File: src/rtl/arb_pkg.sv
`default_nettype none
// ============================================================================
// Package : arb_pkg
// Brief   : Shared types, constants and helpers for the request/grant arbiter
//           path and its requester endpoints.
// Rev     : 1.0 - initial release
// ============================================================================
package arb_pkg;

    typedef enum logic [1:0] {
        IDLE    = 2'd0,
        ACTIVE  = 2'd1,
        RELEASE = 2'd2
    } req_state_t;

    localparam int                    WAIT_CNT_W   = 8;
    localparam logic [WAIT_CNT_W-1:0] WAIT_CNT_MAX = '1;

    // A length field of zero stands for the largest burst, 2^len_w beats.
    function automatic logic [16:0] decode_len(input logic [15:0] len,
                                               input int unsigned len_w);
        logic [16:0] v;
        if (len == 16'd0) begin
            v = 17'd1 << len_w;
        end else begin
            v = {1'b0, len};
        end
        return v;
    endfunction

endpackage : arb_pkg
`default_nettype wire

File: src/rtl/req_job_fifo.sv
`default_nettype none
// ============================================================================
// Module : req_job_fifo
// Brief  : Synchronous FIFO holding pending requester jobs; no fall-through.
// Rev    : 1.0 - initial release
// ============================================================================
module req_job_fifo #(
    parameter int WIDTH = 12,
    parameter int DEPTH = 4
) (
    input  logic             clk,
    input  logic             reset,
    input  logic             i_push,
    input  logic [WIDTH-1:0] i_push_data,
    input  logic             i_pop,
    output logic [WIDTH-1:0] o_pop_data,
    output logic             o_full,
    output logic             o_empty
);

    localparam int c_AW = $clog2(DEPTH);

    logic [WIDTH-1:0] r_mem [DEPTH];
    logic [c_AW:0]    r_wr_ptr;
    logic [c_AW:0]    r_rd_ptr;
    logic             w_do_push;
    logic             w_do_pop;

    assign w_do_push = i_push && !o_full;
    assign w_do_pop  = i_pop && !o_empty;

    // Pointers carry one extra wrap bit to tell full from empty.
    assign o_empty = (r_wr_ptr == r_rd_ptr);
    assign o_full  = (r_wr_ptr[c_AW] != r_rd_ptr[c_AW]) &&
                     (r_wr_ptr[c_AW-1:0] == r_rd_ptr[c_AW-1:0]);

    assign o_pop_data = r_mem[r_rd_ptr[c_AW-1:0]];

    always_ff @(posedge clk) begin
        if (reset) begin
            r_wr_ptr <= '0;
            r_rd_ptr <= '0;
        end else begin
            if (w_do_push) begin
                r_wr_ptr <= r_wr_ptr + (c_AW+1)'(1);
            end
            if (w_do_pop) begin
                r_rd_ptr <= r_rd_ptr + (c_AW+1)'(1);
            end
        end
    end

    always_ff @(posedge clk) begin
        if (w_do_push) begin
            r_mem[r_wr_ptr[c_AW-1:0]] <= i_push_data;
        end
    end

endmodule : req_job_fifo
`default_nettype wire

File: src/rtl/arb_requester.sv
`default_nettype none
// ============================================================================
// Module : arb_requester
// Brief  : Requester endpoint: queues burst jobs, requests the shared bus and
//          issues one beat per granted cycle, surviving mid-burst preemption.
// Rev    : 1.0 - initial release
// ============================================================================
module arb_requester
    import arb_pkg::*;
#(
    parameter int DATA_W     = 8,
    parameter int LEN_W      = 4,
    parameter int FIFO_DEPTH = 4
) (
    input  logic                  clk,
    input  logic                  reset,
    input  logic                  job_valid,
    output logic                  job_ready,
    input  logic [DATA_W-1:0]     job_data,
    input  logic [LEN_W-1:0]      job_len,
    output logic                  req,
    input  logic                  grant,
    output logic                  bus_valid,
    output logic [DATA_W-1:0]     bus_data,
    output logic                  bus_last,
    output logic [WAIT_CNT_W-1:0] wait_cnt
);

    localparam int c_JOB_W = DATA_W + LEN_W;

    logic                  w_fifo_full;
    logic                  w_fifo_empty;
    logic [c_JOB_W-1:0]    w_head;
    logic [DATA_W-1:0]     w_head_data;
    logic [LEN_W-1:0]      w_head_len;

    req_state_t            r_state;
    req_state_t            w_state_next;
    logic                  r_req;
    logic                  w_pop;
    logic                  w_beat;

    logic [DATA_W-1:0]     r_base;
    logic [LEN_W-1:0]      r_len;
    logic [LEN_W:0]        r_beat_cnt;
    logic [WAIT_CNT_W-1:0] r_wait_cnt;
    logic [LEN_W:0]        w_last_idx;
    logic                  w_at_last;

    assign job_ready = !w_fifo_full;

    req_job_fifo #(
        .WIDTH (c_JOB_W),
        .DEPTH (FIFO_DEPTH)
    ) u_job_fifo (
        .clk         (clk),
        .reset       (reset),
        .i_push      (job_valid && job_ready),
        .i_push_data ({job_data, job_len}),
        .i_pop       (w_pop),
        .o_pop_data  (w_head),
        .o_full      (w_fifo_full),
        .o_empty     (w_fifo_empty)
    );

    assign {w_head_data, w_head_len} = w_head;

    // beat_cnt is one bit wider than len so a 2^LEN_W burst never wraps.
    assign w_last_idx = (LEN_W+1)'(decode_len(16'(r_len), LEN_W) - 17'd1);
    assign w_at_last  = (r_beat_cnt == w_last_idx);

    always_ff @(posedge clk) begin
        if (reset) begin
            r_state <= IDLE;
            r_req   <= 1'b0;
        end else begin
            r_state <= w_state_next;
            r_req   <= (w_state_next == ACTIVE);
        end
    end

    always_comb begin
        w_state_next = r_state;
        w_pop        = 1'b0;
        w_beat       = 1'b0;
        bus_valid    = 1'b0;
        bus_last     = 1'b0;
        bus_data     = '0;
        case (r_state)
            IDLE: begin
                if (!w_fifo_empty) begin
                    w_pop        = 1'b1;
                    w_state_next = ACTIVE;
                end
            end
            ACTIVE: begin
                w_beat    = grant;
                bus_valid = grant;
                bus_data  = r_base + DATA_W'(r_beat_cnt);
                bus_last  = grant && w_at_last;
                if (grant && w_at_last) begin
                    w_state_next = RELEASE;
                end
            end
            // One dead cycle swallows the grant still in flight from the arbiter.
            RELEASE: begin
                w_state_next = IDLE;
            end
            default: begin
                w_state_next = IDLE;
            end
        endcase
    end

    always_ff @(posedge clk) begin
        if (reset) begin
            r_base     <= '0;
            r_len      <= '0;
            r_beat_cnt <= '0;
            r_wait_cnt <= '0;
        end else if (w_pop) begin
            r_base     <= w_head_data;
            r_len      <= w_head_len;
            r_beat_cnt <= '0;
            r_wait_cnt <= '0;
        end else if (r_state == ACTIVE) begin
            if (w_beat) begin
                r_beat_cnt <= r_beat_cnt + (LEN_W+1)'(1);
            end else if (r_wait_cnt != WAIT_CNT_MAX) begin
                r_wait_cnt <= r_wait_cnt + WAIT_CNT_W'(1);
            end
        end
    end

    assign req      = r_req;
    assign wait_cnt = r_wait_cnt;

endmodule : arb_requester
`default_nettype wire
File: config.mk
export PLATFORM = ihp-sg13g2
export DESIGN_NAME = arb_requester
export DESIGN_NICKNAME = d
export VERILOG_FILES = /design/src/rtl/arb_pkg.sv /design/src/rtl/req_job_fifo.sv /design/src/rtl/arb_requester.sv
export SDC_FILE = /design/constraint.sdc
export NUM_CORES = 1
export LEC_CHECK = 0
export BUFFER_PORTS_ARGS = -buffer_cell sg13g2_buf_4
export CORE_MARGIN = 20
export CORE_UTILIZATION = 40
export CTS_BUF_LIST = sg13g2_buf_8
export CTS_CLUSTER_DIAMETER = 120
export DETAILED_ROUTE_END_ITERATION = 16
export SLEW_MARGIN = 20
export SYNTH_ARGS = -nofsm -noshare
export SYNTH_HDL_FRONTEND = slang
export SYNTH_SLANG_ARGS = --single-unit
export TNS_END_PERCENT = 5
File: constraint.sdc
create_clock -name clk -period 1.3 [get_ports clk]
set_input_delay 0.13 -clock clk [delete_from_list [all_inputs] [get_ports clk]]
set_output_delay 0.13 -clock clk [all_outputs]
set_load 0.05 [all_outputs]
==> results_dict.tcl <==
set metrics [dict create \
    critPathTopFamily "compound AO/OA/AOI/OAI gates" \
    gp_congestion 0.4910 \
    pre_cts_ws_ps 77.52 \
    fill_cells 1029 \
    syn_to_final_growth_pct 22.92 \
    clkSinkCount 81 \
    yosysUniqueCellTypes 29 \
    netSwitchingPower_w 0.001800 \
    synth-seq-cells 81 \
    status "finished, violations left" \
    worstSetupPathType "reg2out" \
    fp.dieH_microns 175.7 \
    routed-wl-metal4_microns 50 \
    synth_area_leaders "dfrbpq_1 54%, mux2_1 13%, mux4_1 6.2%" \
    yosys.area.top_type_share_pct 53.91 \
    clk_path_buf_depth 2 \
    max_stage_delay_ps 210 \
    intPower_w 0.006313 \
    grt_pass1_vias 3023 \
    routed_wl_microns 11380 \
    drc 0 \
    start_util_pct 41.10 \
    worstPathArrival_ps 1280 \
    groute.usage.overall_pct 5.414 \
    route.metal3.wl_microns 5477 \
    core-area_sq_um 17910 \
    grt_pass1_wl_microns 18880 \
    switching_share_pct 22.18 \
    syn_avg_cell_area_sq_um 21.65 \
    cp.buffers_inverters 2 \
    drive_gt1_share_pct 16.31 \
    yosys_warnings 1 \
    setup_viol 6 \
    critPathLaunchType "register" \
    timing.final.crit_share_pct 108.3 \
    wl_metal2_microns 5847 \
    final_common_cell "tiehi" \
    cap_viol_max_count 0 \
    violations "fanout limit, setup timing" \
    drv_fanout 1 \
    syn_inst 340 \
    yosys.area.top_type "dfrbpq_1" \
    ir_worst_vdd_v 0.004942 \
    numCtsBuffers 17 \
    combPwrFrac_pct 21.7 \
    dr.pass1.iters 4 \
    crit_slowest_cell "dfrbpq_2" \
    hpwl_microns 8453 \
    worstPathCellList "a22oi_1 -> nor2_2 -> a221oi_1 -> buf_2 -> a21oi_2 -> mux2_1 -> buf_8" \
    crit_required_ps 1170 \
    tns_ps -482.5 \
    hold_viol 0 \
    rsz0062_at_grt "yes" \
    post-route-min-period_ps 1408 \
    p_leak_nw 602.8 \
    pwr-share-seq_pct 57.8 \
    fmax_mhz 710.5 \
    finalMaxSlewViolations 0 \
    vias 2684 \
    synth-seq-area-share_pct 53.91 \
    final_nets 512 \
    ant_nets 0 \
    grt_overflow 0 \
    cts_tree "done" \
    root_buffer "buf_8" \
    synth.cell_area_sq_um 7361 \
    final_cell_mix "81 x tiehi, 73 x dfrbpq_1, 53 x mux2_1" \
    antenna_found_initial 0 \
    slew-limit-headroom_pct 85.81 \
    diodes 0 \
    route.detailed.vias_per_inst 5.273 \
    port_buffers 35 \
    num_rows 35 \
    tightestPinTransition_ps 355.9 \
    clk_pin_slew_worst_paths_ps 30 \
    wl_per_cell_microns 22.35 \
    die_area_sq_um 30850 \
    die_x_microns 175.7 \
    clock_latency_ps 220 \
    drt_iter0_drc 57 \
    fin_skew_ps 3.809 \
    grt_max_degree 17 \
    hp-class "in2reg" \
    worst_setup_path_end_kind "output pin" \
    htree_levels 4 \
    nWellTaps 0 \
    setup_ws_ps -107.5 \
    num_io_pins 36 \
    critical_path_peak_fanout 7 \
    clkPwrFrac_pct 20.5 \
    p_per_area_nw_per_um2 896.6 \
]
## power groups by stage
stage                     clock (W)  combinational (W)  sequential [W]
after floorplan                   0            0.00140         0.00464
after global placement            0            0.00168         0.00470
after detailed placement          0            0.00170         0.00473
after CTS                   0.00171            0.00176         0.00470
after global routing        0.00181            0.00195         0.00476
final                       0.00166            0.00176         0.00469
## cell usage after synthesis
master	number
buf_8	5
nor3_2	1
tiehi	1
and2_1	7
xnor2_1	15
xor2_1	15
mux4_1	12
nand4_1	6
buf_16	2
buf_1	6
nor2_1	34
a221oi_1	1
and4_1	1
nor4_1	1
a22oi_1	2
dfrbpq_1	81
a21oi_1	21
nor2b_1	7
nand3b_1	3
nand3_1	11
o21ai_1	3
or2_1	2
inv_1	4
nor3_1	3
buf_2	5
nand2_1	34
mux2_1	53
buf_4	2
nand2b_1	2
## worst register-to-register path, delay by kind of cell (launching register included)
| family | cells | stage delay, ps |
|---|---|---|
| xor+xnor | 1 | 160 |
| simple gates | 3 | 410 |
| buf+inv | 1 | 120 |
| flops | 1 | 200 |
| mux | 1 | 180 |
## path summary, 6_finish.rpt
kind              slack (ps)  cells after the start                 endpoint              startpoint
hold / removal           100                      2  u_job_fifo.r_mem[2][10]             job_data[6]
setup / recovery        -110                      7              bus_data[5]           r_beat_cnt[1]
hold reg to reg          320                      1   u_job_fifo.r_mem[2][8]  u_job_fifo.r_mem[2][8]
setup reg to reg         100                      6  u_job_fifo.r_mem[1][11]  u_job_fifo.r_wr_ptr[2]
## cell families after synthesis
family                 Yosys count  share of synthesized area [%]
AO/OA/AOI/OAI                   27                          3.450
other                            1                        0.09860
flip-flops                      81                          53.91
AND/OR/NAND/NOR                112                          12.62
buffers and inverters           24                          4.733
XOR/XNOR                        30                          5.916
multiplexers                    65                          19.28
## routing by layer
metal,vias to the layer above,share of wire (%),track usage (%)
Metal4,0,0.44,0
Metal1,1496,-,-
Metal5,-,0,0
Metal3,11,48,9.419
Metal2,1177,51,12.57
## sequential cells by signal (all words and copies together), names as in the netlist
signal and cells:
r_base 8, r_beat_cnt 5, r_len 4, r_state 2
u_job_fifo.r_mem 48, u_job_fifo.r_rd_ptr 3, u_job_fifo.r_wr_ptr 3, wait_cnt 8
## metrics by stage
step / std cells / instance area [sq um] / hold WS [ps] / total power, W / util (%)
6_report: 509 / 9048 / 104.0 / 0.008113 / 50.53
5_1_grt: 509 / 9048 / 81.72 / 0.008517 / 50.53
4_1_cts: 506 / 8998 / 84.07 / 0.008173 / 50.24
3_5_place_dp: 463 / 8346 / 311.0 / 0.006433 / 46.61
3_3_place_gp: 463 / 8346 / 308.5 / 0.006387 / 46.61
2_1_floorplan: 420 / 7943 / 259.1 / 0.006038 / -
## what timing repair did
| action | 4_1_cts | 5_1_grt |
|---|---|---|
| pin swaps | 6 | 6 |
| setup buffers | 11 | 3 |
| setup endpoints to repair | 5 | 10 |
| hold buffers | 0 | 0 |
| resized for setup | 21 | 6 |
## cell type report
class / instances / area [sq um] / area share [%]
clock inverters: 15 / 81.65 / 0.9023
inverters: 4 / 21.77 / 0.2406
repair buffers: 77 / 894.5 / 9.886
clock buffers: 17 / 401.0 / 4.432
multi-input cells: 234 / 3079 / 34.03
tie cells: 81 / 587.9 / 6.497
flip-flops and latches: 81 / 3983 / 44.01
Power figures use the tool's default switching activity.
